--- src/rtl/piso8_tx_pkg.sv ---
// Shared types and constants for the PISO8 transmit controller.
// No logic; combinational constants only.
// No flow control.
package piso8_tx_pkg;
    localparam int NBITS     = 8;
    localparam int DIV_CNT_W = 8;

    typedef enum logic [1:0] {
        IDLE  = 2'd0,
        LOAD  = 2'd1,
        SHIFT = 2'd2
    } tx_state_t;
endpackage

--- src/rtl/bit_timer.sv ---
// Bit-period divider: counts 0..DIV-1 while run is high, clears otherwise.
// tc is combinational in the last cycle of each bit period.
// No backpressure; run low forces the count back to zero on the next edge.
module bit_timer
    import piso8_tx_pkg::*;
#(
    parameter int DIV = 4
) (
    input  logic core_clk,
    input  logic arst_n,
    input  logic run,
    output logic tc
);
    localparam logic [DIV_CNT_W-1:0] TC_VAL = DIV_CNT_W'(DIV - 1);

    logic [DIV_CNT_W-1:0] div_cnt;

    assign tc = run && (div_cnt == TC_VAL);

    always_ff @(posedge core_clk or negedge arst_n) begin
        if (!arst_n) begin
            div_cnt <= '0;
        end else if (!run || (div_cnt == TC_VAL)) begin
            div_cnt <= '0;
        end else begin
            div_cnt <= div_cnt + 1'b1;
        end
    end
endmodule

--- src/rtl/piso8_tx_ctrl.sv ---
// Drives an external CE-gated PISO8 to send one byte MSB first, DIV cycles per bit.
// Frame = 1 LOAD cycle + 8*DIV SHIFT cycles after the accepting edge.
// READY only in IDLE with ABORT low; VALID/DATA ignored while a frame is running.
module piso8_tx_ctrl
    import piso8_tx_pkg::*;
#(
    parameter int DIV = 4
) (
    input  logic       CLK,
    input  logic       RESETN,
    input  logic [7:0] DATA,
    input  logic       VALID,
    output logic       READY,
    input  logic       ABORT,
    output logic [7:0] PISO_PI,
    output logic       PISO_LOAD,
    output logic       PISO_CE,
    output logic       PISO_SI,
    output logic       FRAME,
    output logic       DONE
);
    localparam logic [2:0] LAST_BIT = 3'(NBITS - 1);

    tx_state_t  state;
    tx_state_t  state_nxt;
    logic [2:0] bit_cnt;
    logic [7:0] pi_q;
    logic       accept;
    logic       tmr_run;
    logic       tmr_tc;

    // An abort also stops the timer so no terminal count can fire this cycle.
    assign tmr_run = (state == SHIFT) && !ABORT;

    bit_timer #(.DIV(DIV)) u_bit_timer (
        .core_clk (CLK),
        .arst_n   (RESETN),
        .run      (tmr_run),
        .tc       (tmr_tc)
    );

    assign PISO_PI = pi_q;
    assign PISO_SI = 1'b0;

    always_comb begin
        state_nxt = state;
        READY     = 1'b0;
        PISO_LOAD = 1'b0;
        PISO_CE   = 1'b0;
        FRAME     = 1'b0;
        DONE      = 1'b0;
        accept    = 1'b0;
        case (state)
            IDLE: begin
                // Gated by RESETN so READY is low throughout reset.
                READY  = !ABORT && RESETN;
                accept = VALID && READY;
                if (accept) begin
                    state_nxt = LOAD;
                end
            end
            LOAD: begin
                PISO_LOAD = 1'b1;
                PISO_CE   = 1'b1;
                state_nxt = ABORT ? IDLE : SHIFT;
            end
            SHIFT: begin
                FRAME = 1'b1;
                if (ABORT) begin
                    state_nxt = IDLE;
                end else if (tmr_tc) begin
                    if (bit_cnt == LAST_BIT) begin
                        DONE      = 1'b1;
                        state_nxt = IDLE;
                    end else begin
                        PISO_CE = 1'b1;
                    end
                end
            end
            default: begin
                state_nxt = IDLE;
            end
        endcase
    end

    always_ff @(posedge CLK or negedge RESETN) begin
        if (!RESETN) begin
            state   <= IDLE;
            bit_cnt <= '0;
            pi_q    <= '0;
        end else begin
            state <= state_nxt;
            if (accept) begin
                pi_q <= DATA;
            end
            if (state != SHIFT) begin
                bit_cnt <= '0;
            end else if (PISO_CE) begin
                bit_cnt <= bit_cnt + 1'b1;
            end
        end
    end
endmodule
--- config.mk ---
export PLATFORM = asap7
export DESIGN_NAME = piso8_tx_ctrl
export DESIGN_NICKNAME = d
export VERILOG_FILES = /design/src/rtl/piso8_tx_pkg.sv /design/src/rtl/bit_timer.sv /design/src/rtl/piso8_tx_ctrl.sv
export SDC_FILE = /design/constraint.sdc
export NUM_CORES = 1
export LEC_CHECK = 0
export BUFFER_PORTS_ARGS = -buffer_cell BUFx4_ASAP7_75t_R
export CORE_ASPECT_RATIO = 0.9
export CORE_MARGIN = 2
export CORE_UTILIZATION = 45
export CORNER = BC
export DETAILED_ROUTE_END_ITERATION = 10
export MAX_ROUTING_LAYER = M5
export PLACE_DENSITY = 0.8
export SKIP_LAST_GASP = 1
export SLEW_MARGIN = 0
export SYNTH_ARGS = -nofsm -noshare
export SYNTH_HDL_FRONTEND = slang
export SYNTH_SLANG_ARGS = --single-unit
export TNS_END_PERCENT = 10
--- constraint.sdc ---
# times in ps, capacitances in fF
create_clock -name CLK -period 180 [get_ports CLK]
set_clock_uncertainty 10 [all_clocks]
set_input_delay 18 -clock CLK [delete_from_list [all_inputs] [get_ports CLK]]
set_output_delay 18 -clock CLK [all_outputs]
set_load 0.5 [all_outputs]
==> run_summary.xml, run 1 <==
<?xml version="1.0" encoding="UTF-8"?>
<metrics>
  <group name="placed_design">
    <metric name="post-place-cells" unit="">188</metric>
    <metric name="placer_s_final_routability_congestion_estimate" unit="">0.586</metric>
    <metric name="placement.io_buffers" unit="">24</metric>
    <metric name="hpwl" unit="um">245</metric>
  </group>
  <group name="timing">
    <metric name="slew_headroom" unit="">0.850</metric>
    <metric name="final_critical_path_setup_slack" unit="ps">-13.4</metric>
    <metric name="min_period" unit="ps">193</metric>
    <metric name="slew_at_the_pin_closest_to_its_max_slew_limit" unit="ps">48.1</metric>
    <metric name="holdWs" unit="ps">0.704</metric>
    <metric name="final_hold_viol_count" unit="">0</metric>
    <metric name="setup-tns-final" unit="ps">-28.6</metric>
    <metric name="setup-violations-final" unit="">3</metric>
    <metric name="max_clock_freq" unit="GHz">5.17</metric>
    <metric name="finalCritPeriodShare" unit="">1.07</metric>
    <metric name="rsz0062_at_grt" unit="">yes</metric>
    <metric name="slew_violations" unit="">0</metric>
  </group>
  <group name="cts">
    <metric name="cts-htree-levels" unit="">1</metric>
    <metric name="ctsRootBufferMaster" unit="">BUFx2</metric>
    <metric name="cts_max_path_buffers" unit="">2</metric>
    <metric name="insertion_delay_to_the_later_sink_of_the_worst_skew_pair" unit="ps">34</metric>
    <metric name="tritoncts_num_sinks" unit="">21</metric>
    <metric name="tritoncts" unit="">built</metric>
    <metric name="path_clk_slew" unit="ps">26</metric>
    <metric name="cts_buffers" unit="">3</metric>
  </group>
  <group name="pwr">
    <metric name="total_power" unit="mW">0.439</metric>
    <metric name="irDropWorstVdd" unit="mV">4.02</metric>
    <metric name="power_leakage" unit="nW">11.4</metric>
    <metric name="powerDensity" unit="nW/um2">20600</metric>
  </group>
  <group name="logic_synthesis">
    <metric name="postSynthCellCount" unit="">101</metric>
    <metric name="synth.distinct_cells" unit="">27</metric>
    <metric name="synth_ff_type" unit="">DFFASRHQNx1</metric>
    <metric name="synth_area_per_cell" unit="um2">0.149</metric>
    <metric name="synthArstFlopShare" unit="">1.00</metric>
    <metric name="register_bit_count_reported_by_yosys" unit="">21</metric>
    <metric name="yosys_warnings" unit="">1</metric>
    <metric name="synthesis.area" unit="um2">15.0</metric>
    <metric name="synth_sequential_area_ratio" unit="">0.530</metric>
  </group>
  <group name="grt">
    <metric name="maximum_number_of_pins_on_one_net_before_global_route_repair" unit="">23</metric>
    <metric name="global_route_wire_length_before_repair" unit="um">506</metric>
    <metric name="first_global_vias" unit="">1089</metric>
    <metric name="grt_util_all_layers" unit="">0.0547</metric>
    <metric name="grt.overflow.total" unit="">0</metric>
  </group>
  <group name="layout">
    <metric name="finish.cell_count_without_fillers" unit="">206</metric>
    <metric name="num_antenna_cells" unit="">0</metric>
    <metric name="number_of_fill_cells_in_the_layout" unit="">160</metric>
    <metric name="share_of_post_route_cells_with_drive_strength_above_1" unit="">0.440</metric>
    <metric name="layout-area-overhead-vs-synth" unit="%">42.0</metric>
    <metric name="final_standard_cell_utilization_of_the_core" unit="">0.694</metric>
    <metric name="final_net_count" unit="">181</metric>
    <metric name="layout_commonest_cell" unit="">BUFx4</metric>
    <metric name="layout.cells.most_common_list" unit="">22 x BUFx4, 21 x DFFASRHQNx1, 21 x TIEHIx1</metric>
  </group>
  <group name="floorplanning">
    <metric name="fp.dieW" unit="um">10.1</metric>
    <metric name="die_area" unit="um2">95.6</metric>
    <metric name="io_pins" unit="">26</metric>
    <metric name="dieHeight" unit="um">9.48</metric>
    <metric name="core-area" unit="um2">30.7</metric>
    <metric name="floorplan.initialDensity" unit="">0.488</metric>
    <metric name="number_of_placement_rows" unit="">19</metric>
  </group>
  <group name="drt">
    <metric name="final_wl" unit="um">317</metric>
    <metric name="antenna_violating_nets_left" unit="">0</metric>
    <metric name="drt_first_pass_iters" unit="">3</metric>
    <metric name="m3WireLength" unit="um">160</metric>
    <metric name="m4_wirelength" unit="um">44</metric>
    <metric name="initialDrtViolationCount" unit="">16</metric>
    <metric name="number_of_vias_per_cell_after_detailed_routing" unit="">5.41</metric>
    <metric name="drt-wirelength-per-cell" unit="um">1.54</metric>
    <metric name="drt-m2-wl" unit="um">101</metric>
    <metric name="route.detailed.drc" unit="">0</metric>
    <metric name="dr_total_vias" unit="">1115</metric>
  </group>
  <group name="flow_run">
    <metric name="maxcap_violations" unit="">0</metric>
  </group>
  <group name="hold_path">
    <metric name="hold_path_class" unit="">primary input to flip-flop</metric>
  </group>
  <group name="status">
    <metric name="status" unit="">complete, but fails checks</metric>
    <metric name="failed_checks" unit="">setup timing</metric>
  </group>
  <group name="setup_path">
    <metric name="startpoint_type" unit="">flip-flop</metric>
    <metric name="signal_arrival_time_at_the_worst_endpoint" unit="ps">165</metric>
    <metric name="timing.critical_path.to_type" unit="">output pin</metric>
    <metric name="path_max_fanout" unit="">3</metric>
    <metric name="cp.required" unit="ps">152</metric>
    <metric name="critical_path_class" unit="">flip-flop to output pin</metric>
  </group>
</metrics>
[cells in the mapped netlist, types with 2 or more instances]
library cell,count,share of area
AND2x2,12,0.070
AND2x4,2,0.019
AND3x1,9,0.052
AND4x1,2,0.014
AO21x1,6,0.035
DFFASRHQNx1,21,0.53
INVx1,14,0.041
NAND2x1,4,0.023
OA21x2,3,0.020
OAI21x1,3,0.023
OR2x2,4,0.023
OR3x1,4,0.023
OR5x1,2,0.016
XOR2x2,2,0.021
[state kept, by name, indices dropped and copies added (netlist names)]
name / flops
PISO_PI: 8
state: 2
u_bit_timer.div_cnt: 8
bit_cnt: 3
[final timing paths]
check                                             from  depth (start not counted)                     end  slack (ps)
min in group asynchronous                       RESETN                          3              bit_cnt[2]           2
worst max-delay path            u_bit_timer.div_cnt[6]                          4                    DONE         -13
worst min register to register              bit_cnt[2]                          1              bit_cnt[2]          34
max in group asynchronous                       RESETN                          3  u_bit_timer.div_cnt[5]         144
worst min-delay path                           DATA[0]                          3              PISO_PI[0]         0.7
worst max register to register  u_bit_timer.div_cnt[0]                          6  u_bit_timer.div_cnt[4]          -2
[cell type report]
cell class / instances / area, um2 / share of cell area
multi-input combinational: 61 / 6.14 / 0.288
clock buffer: 4 / 0.292 / 0.0137
inverter: 15 / 0.671 / 0.0314
tie: 22 / 0.962 / 0.0451
timing repair buffer: 45 / 4.20 / 0.197
tap: 38 / 1.11 / 0.0519
sequential: 21 / 7.96 / 0.373
[where the power goes]
group | internal, mW | leakage [nW] | switching [mW]
registers | 0.164 | 2.24 | 0.0113
logic | 0.113 | 9.01 | 0.0688
clock network | 0.0298 | 0.174 | 0.0522
total | 0.307 | 11.4 | 0.132
[kinds of logic (layout without fill, tap and decap cells)]
| group | count (synthesis) | after routing | synth area share |
|---|---|---|---|
| and+or+nand+nor | 44 | 44 | 0.283 |
| buffers and inverters | 17 | 64 | 0.0553 |
| DFF | 21 | 21 | 0.530 |
| xor gates and xnor gates | 2 | 2 | 0.0214 |
| other | 2 | 22 | 0.00583 |
| AOI/OAI and AO/OA | 15 | 15 | 0.104 |
[worst max-delay path, cell delays in order (launching register included)]
cell and delay, ps:
DFFASRHQNx1 50, AND4x1 27, AND3x1 21, AND3x1 20
BUFx4f 13
[routing by layer]
layer  vias up  GRT usage  part of all wire
M7           -          -                 0
M3          62     0.0836              0.50
M6           0          -                 0
M2         595     0.0785              0.32
M4          16     0.0282              0.14
M5           0     0.0154             0.032
M1         442          -                 -
[per-stage QoR]
step	setup slack [ps]	area (um2)
finish	-13.4	21.3
global route	-18.8	21.3
CTS	-15.7	21.1
detailed placement	8.77	19.9
global placement	11.9	19.9
floorplan	-2.96	15.9
[repair_timing]
item | 4_1_cts | 5_1_grt
hold endpoints to repair | 29 | 0
hold buffers | 8 | 0
setup buffers | 3 | 3
pin swaps | 3 | 1
gates resized for setup | 2 | 0
setup endpoints to repair | 2 | 3
(Power assumes the default switching activity.)
==> run 2, diff against run 1 <==
Settings changed: BUFFER_PORTS_ARGS -buffer_cell BUFx4_ASAP7_75t_R to -buffer_cell BUFx2_ASAP7_75t_R, CELL_PAD_IN_SITES_DETAIL_PLACEMENT from default to 1, CELL_PAD_IN_SITES_GLOBAL_PLACEMENT from default to 1, CORE_UTILIZATION 45 to 38, PLACE_DENSITY 0.8 to 0.83.
==> run 2 against run 1 <==
Against the previous run: the run still ends with setup timing unresolved; critical path depth unchanged; total power is 3.2% higher; global-route usage grew 0.28 points; first-iteration DRC count is 69% lower; critical path type unchanged; largest power group is now sequential cells; design area up 0.27%; non-clock buffer count rose by 7; hold slack improved by 3.8 ps; sequential share of layout area shrank 0.10 points; via count rose by 6.2%; highest routed layer unchanged; register-to-register slack barely moved.
==> run_summary.xml, run 2 (synthesis gave the netlist of run 1 again) <==
<?xml version="1.0" encoding="UTF-8"?>
<metrics>
  <group name="cts">
    <metric name="cts-htree-levels" unit="">1</metric>
    <metric name="tritoncts_num_sinks" unit="">21</metric>
    <metric name="cts_max_path_buffers" unit="">2</metric>
    <metric name="ctsRootBufferMaster" unit="">BUFx2</metric>
    <metric name="cts_buffers" unit="">3</metric>
    <metric name="insertion_delay_to_the_later_sink_of_the_worst_skew_pair" unit="ps">35</metric>
    <metric name="tritoncts" unit="">built</metric>
    <metric name="path_clk_slew" unit="ps">28</metric>
  </group>
  <group name="floorplanning">
    <metric name="die_area" unit="um2">106</metric>
    <metric name="fp.dieW" unit="um">10.6</metric>
    <metric name="core-area" unit="um2">37.0</metric>
    <metric name="dieHeight" unit="um">9.96</metric>
    <metric name="number_of_placement_rows" unit="">21</metric>
    <metric name="io_pins" unit="">26</metric>
    <metric name="floorplan.initialDensity" unit="">0.405</metric>
  </group>
  <group name="layout">
    <metric name="layout-area-overhead-vs-synth" unit="%">42.4</metric>
    <metric name="multi_input_area" unit="um2">6.14</metric>
    <metric name="seqCellArea" unit="um2">7.96</metric>
    <metric name="final_net_count" unit="">188</metric>
    <metric name="layout.cells.most_common_list" unit="">42 x BUFx2, 21 x DFFASRHQNx1, 21 x TIEHIx1</metric>
    <metric name="layout_commonest_cell" unit="">BUFx2</metric>
    <metric name="num_antenna_cells" unit="">0</metric>
    <metric name="number_of_fill_cells_in_the_layout" unit="">286</metric>
    <metric name="share_of_post_route_cells_with_drive_strength_above_1" unit="">0.463</metric>
  </group>
  <group name="drt">
    <metric name="route.detailed.drc" unit="">0</metric>
    <metric name="number_of_vias_per_cell_after_detailed_routing" unit="">5.46</metric>
    <metric name="m4_wirelength" unit="um">46</metric>
    <metric name="drt-wirelength-per-cell" unit="um">1.67</metric>
    <metric name="initialDrtViolationCount" unit="">5</metric>
    <metric name="top_signal_layer_used" unit="">M5</metric>
    <metric name="final_wl" unit="um">363</metric>
    <metric name="antenna_violating_nets_left" unit="">0</metric>
    <metric name="drt_first_pass_iters" unit="">4</metric>
    <metric name="m3WireLength" unit="um">186</metric>
    <metric name="dr_total_vias" unit="">1184</metric>
    <metric name="drt-m2-wl" unit="um">117</metric>
  </group>
  <group name="timing">
    <metric name="slew_at_the_pin_closest_to_its_max_slew_limit" unit="ps">50.1</metric>
    <metric name="final_critical_path_setup_slack" unit="ps">-16.9</metric>
    <metric name="rsz0062_at_grt" unit="">yes</metric>
    <metric name="max_clock_freq" unit="GHz">5.08</metric>
    <metric name="finalCritPeriodShare" unit="">1.09</metric>
    <metric name="slew_headroom" unit="">0.843</metric>
    <metric name="setup-violations-final" unit="">3</metric>
    <metric name="min_period" unit="ps">197</metric>
    <metric name="holdWs" unit="ps">4.48</metric>
    <metric name="final_hold_viol_count" unit="">0</metric>
    <metric name="setup-tns-final" unit="ps">-34.1</metric>
    <metric name="slew_violations" unit="">0</metric>
  </group>
  <group name="grt">
    <metric name="first_global_vias" unit="">1213</metric>
    <metric name="global_route_wire_length_before_repair" unit="um">591</metric>
    <metric name="grt.overflow.total" unit="">0</metric>
    <metric name="maximum_number_of_pins_on_one_net_before_global_route_repair" unit="">23</metric>
    <metric name="grt_util_all_layers" unit="">0.0575</metric>
  </group>
  <group name="pwr">
    <metric name="irDropWorstVdd" unit="mV">6.48</metric>
    <metric name="power.internal" unit="mW">0.315</metric>
    <metric name="power_leakage" unit="nW">11.0</metric>
    <metric name="sequentialPowerShare" unit="">0.386</metric>
    <metric name="comb_power_share" unit="">0.355</metric>
    <metric name="powerDensity" unit="nW/um2">21200</metric>
    <metric name="switchingPower" unit="mW">0.138</metric>
    <metric name="p_sw_frac" unit="">0.304</metric>
    <metric name="pwr-share-clk" unit="">0.259</metric>
  </group>
  <group name="setup_path">
    <metric name="worst_path_most_repeated_cell" unit="">AND3x1</metric>
    <metric name="startpoint_type" unit="">flip-flop</metric>
    <metric name="reg2reg_to" unit="">u_bit_timer.div_cnt[7]</metric>
    <metric name="worst-r2r-setup-slack" unit="ps">-0.5</metric>
    <metric name="cp.required" unit="ps">152</metric>
    <metric name="rr_startpoint" unit="">u_bit_timer.div_cnt[0]</metric>
    <metric name="crit_path_cell_trace" unit="">AND4x1 -&gt; AND3x1 -&gt; AND3x1 -&gt; BUFx3</metric>
    <metric name="worst_path_slowest_cell" unit="">DFFASRHQNx1</metric>
    <metric name="path_max_fanout" unit="">4</metric>
    <metric name="max_stage_delay" unit="ps">53</metric>
    <metric name="crit_buf_inv" unit="">1</metric>
    <metric name="startpoint" unit="">u_bit_timer.div_cnt[5]</metric>
    <metric name="worst-r2r-cell-count" unit="">5</metric>
    <metric name="timing.critical_path.to_type" unit="">output pin</metric>
    <metric name="timing.critical_path.max_delay_family" unit="">simple AND/OR/NAND/NOR gates</metric>
    <metric name="critical_path_class" unit="">flip-flop to output pin</metric>
    <metric name="signal_arrival_time_at_the_worst_endpoint" unit="ps">169</metric>
  </group>
  <group name="hold_path">
    <metric name="hold-path-endpoint" unit="">bit_cnt[0]</metric>
    <metric name="hold-path-cell-count" unit="">4</metric>
    <metric name="hold_path_class" unit="">primary input to flip-flop</metric>
    <metric name="min-delay-start" unit="">ABORT</metric>
  </group>
  <group name="flow_run">
    <metric name="maxcap_violations" unit="">0</metric>
  </group>
  <group name="placed_design">
    <metric name="hpwl" unit="um">277</metric>
    <metric name="placer_s_final_routability_congestion_estimate" unit="">0.549</metric>
    <metric name="placement.io_buffers" unit="">24</metric>
  </group>
  <group name="status">
    <metric name="status" unit="">complete, but fails checks</metric>
    <metric name="failed_checks" unit="">setup timing</metric>
  </group>
</metrics>
[run 2: layout make-up]
cell class                      count  share of cell area
Tie cell                           22              0.0450
Timing Repair Buffer               52               0.186
Inverter                           15              0.0314
Multi-Input combinational cell     61               0.287
Sequential cell                    21               0.372
Clock buffer                        4              0.0211
Tap cell                           42              0.0573
[run 2: worst max-delay path by stage]
stage                             endpoint  slack, ps  depth (start not counted)
floorplan           u_bit_timer.div_cnt[7]         -3                          4
global placement    u_bit_timer.div_cnt[7]          8                          4
detailed placement  u_bit_timer.div_cnt[7]          7                          4
CTS                                   DONE        -19                          4
global route                          DONE        -24                          4
finish                                DONE        -17                          4
[run 2: worst min-delay path: cells and delay by family]
kind	cells	cell delay (ps)
buf+inv	2	26
simple gates	1	13
compound gates	1	6
[run 2: metrics by stage]
stage	cells	util	instance area [um2]	setup slack, ps	total power [mW]
floorplan	121	-	15.9	-2.96	0.273
global placement	192	0.521	19.3	8.37	0.325
detailed placement	192	0.521	19.3	7.22	0.329
CTS	215	0.573	21.2	-19.2	0.454
global route	217	0.577	21.4	-23.8	0.469
finish	217	0.577	21.4	-16.9	0.453
[run 2: power groups by stage]
stage | clock [mW] | combinational, mW | sequential (mW)
after global routing | 0.122 | 0.170 | 0.177
final | 0.117 | 0.161 | 0.175
after detailed placement | 0 | 0.149 | 0.180
after global placement | 0 | 0.146 | 0.180
after floorplan | 0 | 0.0930 | 0.180
after CTS | 0.118 | 0.161 | 0.175
[run 2: what timing repair did]
| action | 4_1_cts | 5_1_grt |
|---|---|---|
| pin swaps | 3 | 0 |
| endpoints found under the setup margin | 2 | 6 |
| gates resized for setup | 2 | 0 |
| hold endpoints to repair | 31 | 0 |
| hold buffers | 17 | 0 |
| setup buffers | 2 | 2 |
[run 2: routing by layer]
metal  GRT usage  vias up
M1             -      456
M3        0.0940       69
M4        0.0299       15
M2        0.0773      644
M5        0.0138        0
M6             -        0
M7             -        -
==> run 3, diff against run 2 <==
Settings changed: RECOVER_POWER from default to 50.
==> run 3 against run 2 <==
Against the previous run: the run still ends with setup timing unresolved; fmax unchanged; sequential share of layout area is essentially flat; count of clock-buffer cells in the layout is the same; design area hardly changed; cell count did not move; non-clock buffer count is the same; flip-flop and latch count unchanged; total power is essentially flat; critical path type unchanged; critical endpoint unchanged.
==> run_summary.xml, run 3 (synthesis gave the netlist of run 1 again) <==
<?xml version="1.0" encoding="UTF-8"?>
<metrics>
  <group name="timing">
    <metric name="setup-violations-final" unit="">3</metric>
    <metric name="slew_at_the_pin_closest_to_its_max_slew_limit" unit="ps">71.0</metric>
    <metric name="slew_headroom" unit="">0.778</metric>
    <metric name="min_period" unit="ps">197</metric>
    <metric name="rsz0062_at_grt" unit="">yes</metric>
    <metric name="final_critical_path_setup_slack" unit="ps">-16.9</metric>
    <metric name="final_hold_viol_count" unit="">0</metric>
    <metric name="finalCritPeriodShare" unit="">1.09</metric>
    <metric name="slew_violations" unit="">0</metric>
    <metric name="setup-tns-final" unit="ps">-34.1</metric>
    <metric name="max_clock_freq" unit="GHz">5.08</metric>
  </group>
  <group name="grt">
    <metric name="maximum_number_of_pins_on_one_net_before_global_route_repair" unit="">23</metric>
    <metric name="first_global_vias" unit="">1213</metric>
    <metric name="grt_util_all_layers" unit="">0.0575</metric>
    <metric name="global_route_wire_length_before_repair" unit="um">591</metric>
    <metric name="grt.overflow.total" unit="">0</metric>
  </group>
  <group name="floorplanning">
    <metric name="io_pins" unit="">26</metric>
    <metric name="core-area" unit="um2">37.0</metric>
    <metric name="number_of_placement_rows" unit="">21</metric>
    <metric name="floorplan.initialDensity" unit="">0.405</metric>
    <metric name="fp.dieW" unit="um">10.6</metric>
    <metric name="die_area" unit="um2">106</metric>
    <metric name="dieHeight" unit="um">9.96</metric>
  </group>
  <group name="setup_path">
    <metric name="crit_buf_inv" unit="">1</metric>
    <metric name="max_stage_delay" unit="ps">53</metric>
    <metric name="critical_path_class" unit="">flip-flop to output pin</metric>
    <metric name="path_max_fanout" unit="">4</metric>
    <metric name="worst_path_most_repeated_cell" unit="">AND3x1</metric>
    <metric name="timing.critical_path.to_type" unit="">output pin</metric>
    <metric name="cp.required" unit="ps">152</metric>
    <metric name="startpoint_type" unit="">flip-flop</metric>
    <metric name="worst_path_slowest_cell" unit="">DFFASRHQNx1</metric>
    <metric name="crit_path_cell_trace" unit="">AND4x1 -&gt; AND3x1 -&gt; AND3x1 -&gt; BUFx3</metric>
    <metric name="startpoint" unit="">u_bit_timer.div_cnt[5]</metric>
    <metric name="rr_startpoint" unit="">u_bit_timer.div_cnt[0]</metric>
    <metric name="timing.critical_path.max_delay_family" unit="">simple AND/OR/NAND/NOR gates</metric>
    <metric name="signal_arrival_time_at_the_worst_endpoint" unit="ps">169</metric>
  </group>
  <group name="placed_design">
    <metric name="placer_s_final_routability_congestion_estimate" unit="">0.549</metric>
    <metric name="placement.io_buffers" unit="">24</metric>
    <metric name="hpwl" unit="um">277</metric>
    <metric name="detailed_place.area" unit="um2">19.3</metric>
    <metric name="placement.setup.worst_slack" unit="ps">7.22</metric>
  </group>
  <group name="pwr">
    <metric name="powerDensity" unit="nW/um2">21200</metric>
    <metric name="irDropWorstVdd" unit="mV">6.48</metric>
    <metric name="power_leakage" unit="nW">11.0</metric>
    <metric name="total_power" unit="mW">0.453</metric>
  </group>
  <group name="layout">
    <metric name="layout_commonest_cell" unit="">BUFx2</metric>
    <metric name="layout-area-overhead-vs-synth" unit="%">42.3</metric>
    <metric name="share_of_post_route_cells_with_drive_strength_above_1" unit="">0.463</metric>
    <metric name="num_antenna_cells" unit="">0</metric>
    <metric name="design_area" unit="um2">21.4</metric>
    <metric name="final_net_count" unit="">188</metric>
    <metric name="layout.cells.most_common_list" unit="">43 x BUFx2, 21 x DFFASRHQNx1, 21 x TIEHIx1</metric>
    <metric name="final_standard_cell_utilization_of_the_core" unit="">0.577</metric>
  </group>
  <group name="cts">
    <metric name="cts_max_path_buffers" unit="">2</metric>
    <metric name="tritoncts" unit="">built</metric>
    <metric name="cts-htree-levels" unit="">1</metric>
    <metric name="ctsRootBufferMaster" unit="">BUFx2</metric>
    <metric name="insertion_delay_to_the_later_sink_of_the_worst_skew_pair" unit="ps">35</metric>
    <metric name="cts_buffers" unit="">3</metric>
    <metric name="tritoncts_num_sinks" unit="">21</metric>
    <metric name="path_clk_slew" unit="ps">28</metric>
  </group>
  <group name="drt">
    <metric name="route.detailed.drc" unit="">0</metric>
    <metric name="number_of_vias_per_cell_after_detailed_routing" unit="">5.46</metric>
    <metric name="antenna_violating_nets_left" unit="">0</metric>
    <metric name="drt-wirelength-per-cell" unit="um">1.67</metric>
    <metric name="drt_first_pass_iters" unit="">4</metric>
    <metric name="final_wl" unit="um">363</metric>
    <metric name="initialDrtViolationCount" unit="">5</metric>
    <metric name="dr_total_vias" unit="">1184</metric>
  </group>
  <group name="hold_path">
    <metric name="hold_path_class" unit="">primary input to flip-flop</metric>
    <metric name="min-delay-start" unit="">ABORT</metric>
  </group>
  <group name="status">
    <metric name="status" unit="">complete, but fails checks</metric>
    <metric name="failed_checks" unit="">setup timing</metric>
  </group>
  <group name="flow_run">
    <metric name="maxcap_violations" unit="">0</metric>
  </group>
</metrics>
==> run 3: layout make-up <==
class	count	area (um2)
multi-input cells	61	6.14
flip-flops and latches	21	7.96
fillers	287	15.7
well taps	42	1.22
repair buffers	52	3.97
clock buffers	4	0.452
inverters	15	0.671
tie cells	22	0.962
==> run 3: metrics by stage <==
| step | hold slack, ps | instances |
|---|---|---|
| after CTS | 3.25 | 215 |
| after detailed placement | 23.1 | 192 |
| after global routing | 4.03 | 217 |
| final | 4.48 | 217 |
| after floorplan | -8.90 | 121 |
| after global placement | 22.7 | 192 |
==> run 3: metal layers <==
| metal | routed length (um) | track usage | vias to the layer above |
|---|---|---|---|
| M1 | - | - | 456 |
| M4 | 45 | 0.0299 | 15 |
| M7 | 0 | - | - |
| M5 | 12 | 0.0138 | 0 |
| M3 | 186 | 0.0940 | 69 |
| M2 | 118 | 0.0773 | 644 |
| M6 | 0 | - | 0 |
==> run 3: path summary, 6_finish.rpt <==
path / cells past startpoint / end / slack (ps)
worst min register to register: 1 / bit_cnt[2] / 34
max in group asynchronous: 4 / u_bit_timer.div_cnt[2] / 127
min in group asynchronous: 4 / u_bit_timer.div_cnt[5] / 14
worst min-delay path: 4 / bit_cnt[0] / 4
worst max register to register: 5 / u_bit_timer.div_cnt[7] / -0.5
worst max-delay path: 4 / DONE / -17
==> run 3: worst min-delay path, stage by stage <==
cell and delay (ps):
BUFx2 10, BUFx2 16, OAI21x1 6, AND2x2 13
==> run 3: timing repair <==
item	CTS	global route
endpoints found under the hold margin	31	0
setup buffers	2	2
setup endpoints to repair	2	6
resized for setup	2	0
pin swaps	3	0
hold buffers	17	0
==> run 3: where the power goes <==
part	internal, mW	total [mW]	leakage [nW]	switching, mW
Clock	0.0604	0.117	0.359	0.0569
Combinational	0.0910	0.161	8.36	0.0696
Sequential	0.164	0.175	2.24	0.0114
